[config.mk]
export PLATFORM = asap7
export DESIGN_NAME = exec_stage
export DESIGN_NICKNAME = d
export VERILOG_FILES = /design/src/rtl/exec_pkg.sv /design/src/rtl/exec_stage_cond_check.sv /design/src/rtl/exec_stage.sv
export SDC_FILE = /design/constraint.sdc
export NUM_CORES = 1
export LEC_CHECK = 0
export ABC_CLOCK_PERIOD_IN_PS = 730
export BUFFER_PORTS_ARGS = -buffer_cell BUFx2_ASAP7_75t_R
export CAP_MARGIN = 20
export CORE_ASPECT_RATIO = 1.75
export CORE_MARGIN = 1.5
export CORE_UTILIZATION = 55
export CORNER = BC
export CTS_CLUSTER_DIAMETER = 5
export DETAILED_ROUTE_END_ITERATION = 16
export HOLD_SLACK_MARGIN = 15.0
export PLACE_DENSITY = 0.77
export SLEW_MARGIN = 20
export SYNTH_ARGS = -nofsm -noshare
export SYNTH_HDL_FRONTEND = slang
export SYNTH_SLANG_ARGS = --single-unit
[constraint.sdc]
# times in ps, capacitances in fF
create_clock -name clk -period 730 [get_ports clk]
set_input_delay 109.5 -clock clk [delete_from_list [all_inputs] [get_ports clk]]
set_output_delay 109.5 -clock clk [all_outputs]
set_load 5 [all_outputs]
[src/rtl/exec_pkg.sv]
// exec_pkg: opcode, condition and flag types shared by the execute stage.
package exec_pkg;

    localparam int MUL_CYCLES = 32;

    typedef enum logic [3:0] {
        OP_AND = 4'h0, OP_EOR = 4'h1, OP_SUB = 4'h2, OP_RSB = 4'h3,
        OP_ADD = 4'h4, OP_ADC = 4'h5, OP_SBC = 4'h6, OP_RSC = 4'h7,
        OP_TST = 4'h8, OP_TEQ = 4'h9, OP_CMP = 4'hA, OP_CMN = 4'hB,
        OP_ORR = 4'hC, OP_MOV = 4'hD, OP_BIC = 4'hE, OP_MVN = 4'hF
    } opcode_e;

    typedef enum logic [3:0] {
        C_EQ = 4'h0, C_NE = 4'h1, C_CS = 4'h2, C_CC = 4'h3,
        C_MI = 4'h4, C_PL = 4'h5, C_VS = 4'h6, C_VC = 4'h7,
        C_HI = 4'h8, C_LS = 4'h9, C_GE = 4'hA, C_LT = 4'hB,
        C_GT = 4'hC, C_LE = 4'hD, C_AL = 4'hE, C_NV = 4'hF
    } cond_e;

    typedef struct packed {
        logic n;
        logic z;
        logic c;
        logic v;
    } nzcv_t;

    typedef enum logic [1:0] {
        S_IDLE = 2'd0,
        S_MUL  = 2'd1,
        S_DONE = 2'd2
    } mul_state_e;

endpackage

[src/rtl/exec_stage_cond_check.sv]
// cond_check: evaluates an ARM condition field against NZCV.
module cond_check
    import exec_pkg::*;
(
    input  logic [3:0] cond,
    input  nzcv_t      nzcv,
    output logic       pass
);

    always_comb begin
        pass = 1'b0;
        case (cond_e'(cond))
            C_EQ:    pass = nzcv.z;
            C_NE:    pass = !nzcv.z;
            C_CS:    pass = nzcv.c;
            C_CC:    pass = !nzcv.c;
            C_MI:    pass = nzcv.n;
            C_PL:    pass = !nzcv.n;
            C_VS:    pass = nzcv.v;
            C_VC:    pass = !nzcv.v;
            C_HI:    pass = nzcv.c && !nzcv.z;
            C_LS:    pass = !nzcv.c || nzcv.z;
            C_GE:    pass = (nzcv.n == nzcv.v);
            C_LT:    pass = (nzcv.n != nzcv.v);
            C_GT:    pass = !nzcv.z && (nzcv.n == nzcv.v);
            C_LE:    pass = nzcv.z || (nzcv.n != nzcv.v);
            C_AL:    pass = 1'b1;
            default: pass = 1'b0;
        endcase
    end

endmodule

[src/rtl/exec_stage.sv]
// exec_stage: ARM data-processing execute stage with one output register.
// Define EXEC_STAGE_MUL_EN to add the 32-cycle shift-add multiplier.
module exec_stage
    import exec_pkg::*;
(
    input  logic        clk,
    input  logic        reset,
    input  logic        in_valid,
    output logic        in_ready,
    input  logic [3:0]  cond,
    input  logic [3:0]  cmd,
    input  logic        s_bit,
    input  logic [31:0] rn,
    input  logic [31:0] shift_operand,
    input  logic        shifter_carry,
    input  logic        is_mul,
    input  logic [3:0]  rd_addr,
    output logic        out_valid,
    input  logic        out_ready,
    output logic [31:0] result,
    output logic        wr_en,
    output logic [3:0]  wr_addr,
    output logic [3:0]  flags,
    output logic        busy
);

    nzcv_t       flags_q;
    logic [31:0] result_q;
    logic        wr_en_q;
    logic [3:0]  wr_addr_q;
    logic        out_valid_q;

    logic        pass;
    logic        accept;
    logic        busy_w;
    logic        mul_start;
    logic        mul_fire;
    logic [31:0] mul_prod;
    logic [3:0]  mul_rd;
    logic        mul_s;

    cond_check u_cond (
        .cond (cond),
        .nzcv (flags_q),
        .pass (pass)
    );

    assign in_ready  = !reset && !busy_w && (!out_valid_q || out_ready);
    assign accept    = in_valid && in_ready;
    assign out_valid = out_valid_q;
    assign result    = result_q;
    assign wr_en     = wr_en_q;
    assign wr_addr   = wr_addr_q;
    assign flags     = flags_q;
    assign busy      = busy_w;

    opcode_e     op;
    logic [31:0] add_a;
    logic [31:0] add_b;
    logic        add_cin;
    logic        arith;
    logic        alu_wr;
    logic [31:0] logic_res;
    logic [32:0] sum33;
    logic [31:0] alu_res;
    nzcv_t       alu_flags;

    assign op = opcode_e'(cmd);

    // Subtractions reuse the adder as a + ~b + cin, so C comes out as NOT borrow.
    always_comb begin
        add_a     = rn;
        add_b     = shift_operand;
        add_cin   = 1'b0;
        arith     = 1'b1;
        alu_wr    = 1'b1;
        logic_res = 32'h0;
        case (op)
            OP_AND: begin arith = 1'b0; logic_res = rn & shift_operand; end
            OP_EOR: begin arith = 1'b0; logic_res = rn ^ shift_operand; end
            OP_SUB: begin add_b = ~shift_operand; add_cin = 1'b1; end
            OP_RSB: begin add_a = shift_operand; add_b = ~rn; add_cin = 1'b1; end
            OP_ADD: ;
            OP_ADC: add_cin = flags_q.c;
            OP_SBC: begin add_b = ~shift_operand; add_cin = flags_q.c; end
            OP_RSC: begin
                add_a   = shift_operand;
                add_b   = ~rn;
                add_cin = flags_q.c;
            end
            OP_TST: begin
                arith = 1'b0; alu_wr = 1'b0; logic_res = rn & shift_operand;
            end
            OP_TEQ: begin
                arith = 1'b0; alu_wr = 1'b0; logic_res = rn ^ shift_operand;
            end
            OP_CMP: begin alu_wr = 1'b0; add_b = ~shift_operand; add_cin = 1'b1; end
            OP_CMN: alu_wr = 1'b0;
            OP_ORR: begin arith = 1'b0; logic_res = rn | shift_operand; end
            OP_MOV: begin arith = 1'b0; logic_res = shift_operand; end
            OP_BIC: begin arith = 1'b0; logic_res = rn & ~shift_operand; end
            OP_MVN: begin arith = 1'b0; logic_res = ~shift_operand; end
            default: ;
        endcase
    end

    assign sum33   = {1'b0, add_a} + {1'b0, add_b} + {32'h0, add_cin};
    assign alu_res = arith ? sum33[31:0] : logic_res;

    always_comb begin
        alu_flags.n = alu_res[31];
        alu_flags.z = (alu_res == 32'h0);
        alu_flags.c = arith ? sum33[32] : shifter_carry;
        alu_flags.v = arith
            ? ((add_a[31] == add_b[31]) && (sum33[31] != add_a[31]))
            : flags_q.v;
    end

`ifdef EXEC_STAGE_MUL_EN
    mul_state_e  state_q;
    logic [4:0]  cnt_q;
    logic [31:0] acc_q;
    logic [31:0] mcand_q;
    logic [31:0] mplier_q;
    logic        ms_q;
    logic [3:0]  mrd_q;

    assign busy_w    = (state_q != S_IDLE);
    assign mul_start = accept && is_mul && pass;
    assign mul_fire  = (state_q == S_DONE) && (!out_valid_q || out_ready);
    assign mul_prod  = acc_q;
    assign mul_rd    = mrd_q;
    assign mul_s     = ms_q;

    always_ff @(posedge clk) begin
        if (reset) begin
            state_q  <= S_IDLE;
            cnt_q    <= 5'd0;
            acc_q    <= 32'h0;
            mcand_q  <= 32'h0;
            mplier_q <= 32'h0;
            ms_q     <= 1'b0;
            mrd_q    <= 4'h0;
        end else begin
            case (state_q)
                S_IDLE: if (mul_start) begin
                    state_q  <= S_MUL;
                    cnt_q    <= 5'd0;
                    acc_q    <= 32'h0;
                    mcand_q  <= rn;
                    mplier_q <= shift_operand;
                    ms_q     <= s_bit;
                    mrd_q    <= rd_addr;
                end
                S_MUL: begin
                    if (mplier_q[0]) acc_q <= acc_q + mcand_q;
                    mcand_q  <= mcand_q << 1;
                    mplier_q <= mplier_q >> 1;
                    cnt_q    <= cnt_q + 5'd1;
                    if (cnt_q == 5'(MUL_CYCLES - 1)) state_q <= S_DONE;
                end
                S_DONE: if (!out_valid_q || out_ready) state_q <= S_IDLE;
                default: state_q <= S_IDLE;
            endcase
        end
    end
`else
    logic unused_is_mul;
    assign unused_is_mul = is_mul;
    assign busy_w    = 1'b0;
    assign mul_start = 1'b0;
    assign mul_fire  = 1'b0;
    assign mul_prod  = 32'h0;
    assign mul_rd    = 4'h0;
    assign mul_s     = 1'b0;
`endif

    always_ff @(posedge clk) begin
        if (reset) begin
            flags_q     <= '0;
            result_q    <= 32'h0;
            wr_en_q     <= 1'b0;
            wr_addr_q   <= 4'h0;
            out_valid_q <= 1'b0;
        end else if (mul_fire) begin
            result_q    <= mul_prod;
            wr_en_q     <= 1'b1;
            wr_addr_q   <= mul_rd;
            out_valid_q <= 1'b1;
            if (mul_s) begin
                flags_q.n <= mul_prod[31];
                flags_q.z <= (mul_prod == 32'h0);
            end
        end else if (accept) begin
            if (mul_start) begin
                out_valid_q <= 1'b0;
            end else begin
                out_valid_q <= 1'b1;
                result_q    <= alu_res;
                wr_en_q     <= pass && alu_wr;
                wr_addr_q   <= rd_addr;
                if (s_bit && pass) flags_q <= alu_flags;
            end
        end else if (out_valid_q && out_ready) begin
            out_valid_q <= 1'b0;
        end
    end

endmodule

==> results.toml, run 1 <==
[run_status]
status = "completed"

[logic_synthesis]
synthesis.nets = 1544
yosysSeqAreaShare_pct = 7.890
yosys.area.top_type_share_pct = 10.88
syn-cell-area_sq_um = 155.2
synthCells = 1459
synthTopCellsByArea = "AO21x1 (11%), DFFHQNx1 (7.9%), XNOR2x2 (6.8%)"
synth-seq-cells = 42
synth_top_area_cell = "AO21x1"
yosysWarnings = 1
ys.flop_type = "DFFHQNx1"
synth.distinct_cells = 45
avgSynthCellArea_sq_um = 0.1064
async_flop_share_pct = 0

[clock_tree]
cts_htree_levels = 2
clk_pin_slew_ps = 14
post_cts_resized = 0
cts_setup_buffers = 0
ctsHoldBuffers = 0
cts_root_buf = "BUFx8"
cts_tree = "built"
clock_path_buffers = 2
cts.sinks = 42
clk_latency_ps = 37
cts_buffers = 5

[floorplan]
ioPinCount = 127
rows = 81
die_y_microns = 25.22
die_w_microns = 15.70
start_util_pct = 56.17
dieArea_sq_um = 396.0
core-area_sq_um = 276.3

[timing]
finalSetupTns_ps = 0
layout_setup_ws_ps = 146.3
post-route-period-util_pct = 79.95
finalSetupViolations = 0
final_max_slew_viol_count = 0
fmax_ghz = 1.713
rsz0062_at_grt = "no"
finalHoldViolCount = 0
min_period_ps = 583.7
skew_ps = 2.057
tightest_slew_ps = 190.6
slew_headroom_pct = 40.43

[placed_design]
pre_cts_ws_ps = 116.8
dp.cells = 1620
dpl.hpwl_microns = 3289
io_buffers = 124
gp_congestion = 0.6373

[grt]
grt.busiest_layer = "M3"
grt_use_m4_pct = 2.180
grt_pass1_vias = 12840
grt_pass1_wl_microns = 6614
grtUsageTotal_pct = 12.59
use_m2_pct = 25.14
grt_max_degree = 72
grt_util_m3_pct = 29.90
grt_overflow = 0

[cells_and_area]
finalNetCount = 1550
antennaDiodeCount = 0
nFillCells = 1659
instances_no_fill = 1628
drive_gt1_share_pct = 37.31
mostFrequentLayoutCells = "AO21x1 (193), INVx1 (133), BUFx2 (124)"
final_common_cell = "AO21x1"
area_growth_pct = 4.086

[pwr]
p_seq_share_pct = 17.0
swShare_pct = 42.37
ir_worst_vdd_mv = 1.626
power_density_mw_per_mm2 = 3810
combPwrFrac_pct = 67.9
p_clk_share_pct = 15.1
p_int_mw = 0.3546
switchingPower_mw = 0.2608
p_leak_nw = 106.0

[hold_path]
hold_path_class = "flop to flop"

[worst_setup_path]
crit_end = "flags[2]"
start_kind = "input pin"
critical_path_arrival_ps = 611
cp-end-kind = "flop"
startpoint = "cmd[1]"
crit_required_ps = 757
cp_max_fo = 30
critical_path_class = "input pin to flop"
reg2reg_from = "flags[1]"
rr_worst_depth = 17
regToRegSetupSlack_ps = 270
reg2reg_to = "flags[2]"

[run]
maxCapViolCount = 0

[route]
drc = 0
first_pass_iters = 4
wirelength_microns = 4352
ant_nets = 0
vias = 14330
first_iter_violations = 470
wl_per_cell_microns = 2.673
drt-vias-per-instance = 8.800
==> stage by stage <==
stage | hold WS [ps] | total power, mW | cell area, sq um | util [%]
after floorplan | 40.94 | 0.4673 | 155.2 | -
after global placement | 42.50 | 0.5168 | 159.9 | 57.87
after detailed placement | 42.97 | 0.5207 | 159.9 | 57.87
after CTS | 43.63 | 0.6118 | 161.6 | 58.46
after global routing | 44.71 | 0.6306 | 161.6 | 58.46
final | 43.87 | 0.6155 | 161.6 | 58.46
==> synthesized netlist by cell type (2+ instances only) <==
cell type	number
OA31x2	10
NOR2x1	39
OR2x2	24
BUFx6f	3
OA211x2	74
AO21x1	193
AO222x2	3
AND2x2	91
AND3x1	117
AO211x2	11
AOI21x1	43
OR3x1	67
AND5x1	16
XNOR2x2	66
AO33x2	4
XOR2x2	30
INVx1	134
FAx1	2
AOI211x1	15
BUFx2	133
OR5x1	9
OA33x2	3
OAI22x1	4
NOR3x1	5
NAND2x1	54
AO32x1	47
OA22x2	3
NAND3x1	8
AO31x2	17
OAI21x1	23
AO221x1	21
OR4x1	30
OA21x2	56
DFFHQNx1	42
BUFx3	6
AND4x1	36
AOI22x1	5
AOI221x1	8
==> cell type report <==
type	count	area [sq um]	area share, %
clock buffers	7	1.545	0.9566
clock inverters	1	0.1021	0.06317
inverters	135	5.934	3.673
multi-input cells	1138	126.2	78.13
flip-flops and latches	42	12.25	7.581
well taps	162	4.724	2.924
tie cells	1	0.04374	0.02707
repair buffers	142	10.73	6.642
==> per-layer routing <==
layer | vias to the layer above | wire [microns]
M7 | - | 0
M6 | 0 | 0
M5 | 0 | 137
M4 | 104 | 488
M3 | 1051 | 2398
M2 | 7797 | 1328
M1 | 5374 | -
==> critical path: stages <==
cell,delay [ps]
BUFx2,41
INVx1,37
OR3x1,39
AO21x1,23
FAx1,31
INVx1,17
FAx1,26
INVx1,12
AO211x2,20
OA211x2,28
OAI21x1,34
AOI211x1,25
OR3x1,26
AO31x2,17
OR5x1,25
OR5x1,34
OR5x1,36
AOI21x1,10
==> cells by family (layout without fill, tap and decap cells) <==
logic type / Yosys count / count (layout) / synth area share (%)
AOI/OAI and AO/OA: 542 / 542 / 41.30
xor gates and xnor gates: 96 / 96 / 9.919
adders and majority gates: 2 / 2 / 0.2630
buffers and inverters: 278 / 285 / 10.76
DFF: 42 / 42 / 7.890
other: 1 / 1 / 0.02818
and+or+nand+nor: 498 / 498 / 29.84
==> power groups by stage <==
stage | combinational (mW) | clock (mW) | sequential (mW)
detailed placement | 0.413 | 0 | 0.108
global placement | 0.409 | 0 | 0.108
CTS | 0.414 | 0.0932 | 0.105
global route | 0.430 | 0.0952 | 0.105
floorplan | 0.360 | 0 | 0.107
finish | 0.418 | 0.0928 | 0.105
==> sequential cells by signal (all words and copies together), names as in the netlist <==
signal     cells
result        32
flags          4
wr_addr        4
out_valid      1
wr_en          1
==> how the worst min path moves through the flow <==
stage	startpoint	endpoint	cells past startpoint
6_report	result[5]	result[5]	2
5_1_grt	result[5]	result[5]	2
4_1_cts	result[5]	result[5]	2
3_5_place_dp	result[5]	result[5]	2
3_3_place_gp	result[5]	result[5]	2
2_1_floorplan	result[5]	result[5]	2
No activity file was read; power rests on OpenSTA's default activity.
==> run 2: changes to the inputs <==
Settings changed: ABC_AREA set to 1, ABC_CLOCK_PERIOD_IN_PS 730 to 490, PLACE_DENSITY 0.77 to 0.81.
Clock period 730 ps to 490 ps, I/O delays scaled along.
==> results.toml, run 2 <==
[run_status]
status = "completed"

[floorplan]
die_y_microns = 22.91
die_w_microns = 14.37
dieArea_sq_um = 329.2
core-area_sq_um = 223.5
start_util_pct = 55.71
ioPinCount = 127
rows = 73

[route]
vias = 10750
ant_nets = 0
first_pass_iters = 4
first_iter_violations = 219
wl_per_cell_microns = 2.106
drc = 0
wirelength_microns = 3127
drt-vias-per-instance = 7.236

[clock_tree]
clk_pin_slew_ps = 19
cts.sinks = 42
clk_latency_ps = 43
cts_buffers = 5
post_cts_resized = 0
cts_root_buf = "BUFx4"
clock_path_buffers = 2
cts_htree_levels = 2
ctsHoldBuffers = 0
cts_tree = "built"
cts_setup_buffers = 0

[worst_setup_path]
cpMostUsedCell = "NOR2x1"
critical_path_class = "input pin to flop"
crit_chain = "BUFx2 > NAND2x2 > NOR2x2 > BUFx6f > NOR2x1 > AO21x1 > INVx1 > NAND2x1 > INVx1 > NOR2x1 > INVx1 > NOR2x1 > AND2x2 > NAND2x1 > NOR2x1 > OAI21x1 > NAND2x1 > AND2x2 > OAI21x1 > NOR2x1 > NAND2x1 > NOR2x1 > NAND2x1 > AOI21x1"
cp-end-kind = "flop"
start_kind = "input pin"
crit_required_ps = 524
slowest_stage = "BUFx6f"
cp_max_fo = 45
worst_path_largest_cell_delay_ps = 26
critical_path_arrival_ps = 455

[grt]
grtUsageTotal_pct = 11.40
grt_max_degree = 46
grt_pass1_wl_microns = 4917
grt_pass1_vias = 10140
grt_overflow = 0

[logic_synthesis]
ys_top_cells_by_count = "NAND2x1 (204), INVx1 (202), NOR2x1 (155)"
ys.flop_type = "DFFHQNx1"
syn-cell-area_sq_um = 124.5
yosys.area.top_type_share_pct = 14.33
yosysWarnings = 1
synthTopCellsByArea = "NAND2x1 (14%), NOR2x1 (11%), DFFHQNx1 (9.8%)"
async_flop_share_pct = 0
yosysSeqAreaShare_pct = 9.835
yosysMostFrequentCell = "NAND2x1"
avgSynthCellArea_sq_um = 0.1004
synth_top_area_cell = "NAND2x1"
synth.distinct_cells = 37
synthesis.nets = 1325
synthCells = 1240
synth-seq-cells = 42

[run]
maxCapViolCount = 0

[pwr]
ir_worst_vdd_mv = 2.090
p_seq_share_pct = 18.8
swShare_pct = 49.10
switchingPower_mw = 0.4083
p_leak_nw = 81.80
p_int_mw = 0.4231
p_clk_share_pct = 13.9
combPwrFrac_pct = 67.4
power_density_mw_per_mm2 = 6088

[cells_and_area]
antennaDiodeCount = 0
nFillCells = 1332
mostFrequentLayoutCells = "NAND2x1 (204), INVx1 (202), NOR2x1 (153)"
largest_reg_flops = 32
final_common_cell = "NAND2x1"
finalNetCount = 1423
final_cell_area_sq_um = 136.6
area_growth_pct = 9.671
drive_gt1_share_pct = 22.33

[timing]
tightest_slew_ps = 119.0
finalSetupViolations = 0
fmax_ghz = 2.378
finalHoldViolCount = 0
rsz0062_at_grt = "no"
finalSetupTns_ps = 0
min_period_ps = 420.5
final_max_slew_viol_count = 0
post-route-period-util_pct = 85.81
skew_ps = 2.220
slew_headroom_pct = 62.81

[hold_path]
hold_path_class = "flop to flop"

[placed_design]
place_area_sq_um = 135.3
io_buffers = 124
dpl.hpwl_microns = 2687
gp_congestion = 0.6168
==> run 2: cell types whose count changed in the layout (fill, tap and decap cells not counted), moves of 57 or more <==
| cell | delta |
|---|---|
| NAND2x1 | +150 |
| OAI21x1 | +80 |
| AND3x1 | -94 |
| OR3x1 | -67 |
| NOR2x1 | +114 |
| AO21x1 | -106 |
| XNOR2x2 | -57 |
| INVx1 | +69 |
==> run 2: power by group through the flow <==
stage / Sequential, mW / Combinational (mW) / Clock [mW]
finish: 0.156 / 0.560 / 0.115
global route: 0.156 / 0.583 / 0.121
CTS: 0.156 / 0.559 / 0.117
detailed placement: 0.161 / 0.558 / 0
global placement: 0.161 / 0.552 / 0
floorplan: 0.160 / 0.473 / 0
==> run 2: worst max-delay path, delay by kind of cell <==
family	cells	cell delay (ps)
buf+inv	5	80
simple gates	15	220
compound gates	4	44
==> run 2: logic make-up (layout without fill, tap and decap cells) <==
family | Yosys count | in the layout | synth area share [%]
xor+xnor | 30 | 30 | 3.864
simple gates | 476 | 476 | 35.79
fa+ha+maj | 2 | 2 | 0.3278
compound gates | 425 | 425 | 38.93
flops | 42 | 42 | 9.835
buf+inv | 264 | 363 | 11.22
other cells | 1 | 1 | 0.03512
==> run 2: worst paths after layout <==
path	from	endpoint	slack, ps	depth (start not counted)
min reg2reg	result[3]	result[3]	36	1
max	cmd[1]	flags[2]	70	24
max reg2reg	flags[1]	flags[2]	111	22
min	result[3]	result[3]	36	1
==> run 2: cell type report <==
type / instances / area [sq um] / share of cell area, %
well taps: 146 / 4.257 / 3.117
clock buffers: 8 / 1.298 / 0.9501
multi-input cells: 933 / 98.39 / 72.04
repair buffers: 144 / 10.96 / 8.028
tie cells: 1 / 0.04374 / 0.03203
inverters: 211 / 9.375 / 6.865
flip-flops and latches: 42 / 12.25 / 8.968
==> run 2: routing by layer <==
layer	track usage, %	routed length (microns)
M3	26.27	1691
M4	2.496	312
M7	0	0
M6	0	0
M2	22.80	1016
M5	3.011	107
==> run 2: stage by stage <==
step / utilization [%] / cells / worst slack (ps) / power, mW / hold slack, ps
floorplan: - / 1240 / 3.155 / 0.6330 / 35.08
global placement: 60.52 / 1477 / 32.66 / 0.7125 / 36.17
detailed placement: 60.52 / 1477 / 27.81 / 0.7190 / 36.12
CTS: 61.10 / 1485 / 81.61 / 0.8313 / 36.48
global route: 61.10 / 1485 / 59.86 / 0.8602 / 36.86
finish: 61.10 / 1485 / 69.52 / 0.8314 / 36.30
==> run 3: changes to the inputs <==
Settings changed: ABC_AREA 1 to unset, PLACE_DENSITY 0.81 to 0.8.
==> results.toml, run 3 (same netlist as run 1, synthesis figures left out) <==
[cells_and_area]
drive_gt1_share_pct = 41.20
mostFrequentLayoutCells = "AO21x1 (193), INVx1 (133), BUFx2 (125)"
antennaDiodeCount = 0
area_growth_pct = 9.919
fin_util_pct = 61.74
largest_reg_flops = 32
final_cell_area_sq_um = 170.6
final_common_cell = "AO21x1"
finalNetCount = 1647

[floorplan]
core-area_sq_um = 276.3
die_w_microns = 15.70
die_y_microns = 25.22
ioPinCount = 127
rows = 81
dieArea_sq_um = 396.0
start_util_pct = 56.17

[run]
maxCapViolCount = 0

[pwr]
swShare_pct = 41.54
p_int_mw = 0.5585
combPwrFrac_pct = 70.8
p_leak_nw = 114.0
switchingPower_mw = 0.3969
totalPowerFinal_mw = 0.9555
p_seq_share_pct = 16.4
p_clk_share_pct = 12.8
ir_worst_vdd_mv = 2.724
power_density_mw_per_mm2 = 5600

[timing]
skew_ps = 2.147
finalHoldViolCount = 0
final_max_slew_viol_count = 0
holdWs_ps = 42.99
tightest_slew_ps = 191.7
finalSetupViolations = 0
finalSetupTns_ps = 0
fmax_ghz = 2.183
slew_headroom_pct = 40.09
post-route-period-util_pct = 93.49
min_period_ps = 458.1
rsz0062_at_grt = "no"

[placed_design]
place_area_sq_um = 169.2
gp_congestion = 0.6548
io_buffers = 124
dpl.hpwl_microns = 3613

[clock_tree]
clk_pin_slew_ps = 13
clock_path_buffers = 2
cts_setup_buffers = 0
cts_buffers = 5
post_cts_resized = 0
ctsHoldBuffers = 0
clk_latency_ps = 37
cts_htree_levels = 2
cts_tree = "built"
cts_root_buf = "BUFx8"
cts.sinks = 42

[worst_setup_path]
reg2reg_to = "flags[2]"
start_kind = "input pin"
startpoint = "cmd[1]"
regToRegSetupSlack_ps = 61
crit_end = "flags[2]"
crit_required_ps = 518
cp_max_fo = 7
reg2reg_from = "flags[1]"
critical_path_arrival_ps = 486
rr_worst_depth = 17
cp-end-kind = "flop"
critical_path_class = "input pin to flop"

[grt]
grt_pass1_wl_microns = 6792
grt_max_degree = 48
grt_overflow = 0
grtUsageTotal_pct = 12.94
grt_pass1_vias = 13290

[route]
drc = 0
ant_nets = 0
drt-vias-per-instance = 8.648
vias = 14920
wl_m2_microns = 1278
wl_per_cell_microns = 2.590
wirelength_microns = 4468
top_layer = "M5"
first_iter_violations = 449
wl_m3_microns = 2459
first_pass_iters = 4
wl_m4_microns = 552

[hold_path]
hold_path_class = "flop to flop"

[run_status]
status = "completed"
run 3: cell count changes in the layout (fill, tap and decap cells not counted), moves of 57 or more:
| cell | delta |
|---|---|
| XNOR2x2 | +57 |
| NAND2x1 | -150 |
| OR3x1 | +67 |
| OAI21x1 | -80 |
| BUFx3 | +83 |
| NOR2x1 | -114 |
| INVx1 | -69 |
| AND3x1 | +94 |
| AO21x1 | +106 |
run 3: worst max-delay path, cell delays in order:
cell and delay [ps]:
BUFx2 18, INVx1 17, OR3x1 32, OAI22x1 13, AO21x1 17, FAx1 21, INVx1 15, FAx1 18
INVx1 11, AO211x2 23, OA211x2 25, OAI21x1 21, BUFx3 21, AO21x1 15, AO21x1 16, OR3x1 23
OR4x1 26, OR5x1 29, OR5x1 37, AOI21x1 9
run 3: worst min-delay path by stage:
stage	startpoint	endpoint	slack [ps]	cells after the start
after CTS	result[5]	result[5]	43	2
after detailed placement	result[5]	result[5]	42	2
final	result[5]	result[5]	43	2
after global routing	result[5]	result[5]	44	2
after global placement	result[5]	result[5]	43	2
after floorplan	result[5]	result[5]	41	2
run 3: cell type report:
| cell class | instances | area (sq um) |
|---|---|---|
| clock buffer | 7 | 1.385 |
| timing repair buffer | 239 | 19.97 |
| inverter | 135 | 5.934 |
| tie | 1 | 0.04374 |
| tap | 162 | 4.724 |
| fill | 1612 | 105.7 |
| clock inverter | 1 | 0.07290 |
| multi-input combinational | 1138 | 126.2 |
| sequential | 42 | 12.25 |
run 3: power groups by stage:
stage          clock [mW]  combinational [mW]  sequential [mW]
3_3_place_gp            0               0.662            0.160
3_5_place_dp            0               0.669            0.160
6_report            0.123               0.677            0.156
5_1_grt             0.127               0.696            0.157
2_1_floorplan           0               0.545            0.160
4_1_cts             0.124               0.670            0.156
run 3: metal layers:
metal	vias up	track usage [%]
M7	-	0
M6	0	0
M5	0	3.207
M4	137	2.607
M3	1157	30.70
M2	8055	25.14
M1	5568	-
run 3: metrics by stage:
step,std cells,setup slack [ps]
after floorplan,1459,-62.67
after global placement,1717,-0.7390
after detailed placement,1717,-5.545
after CTS,1725,36.54
after global routing,1725,22.71
final,1725,31.88
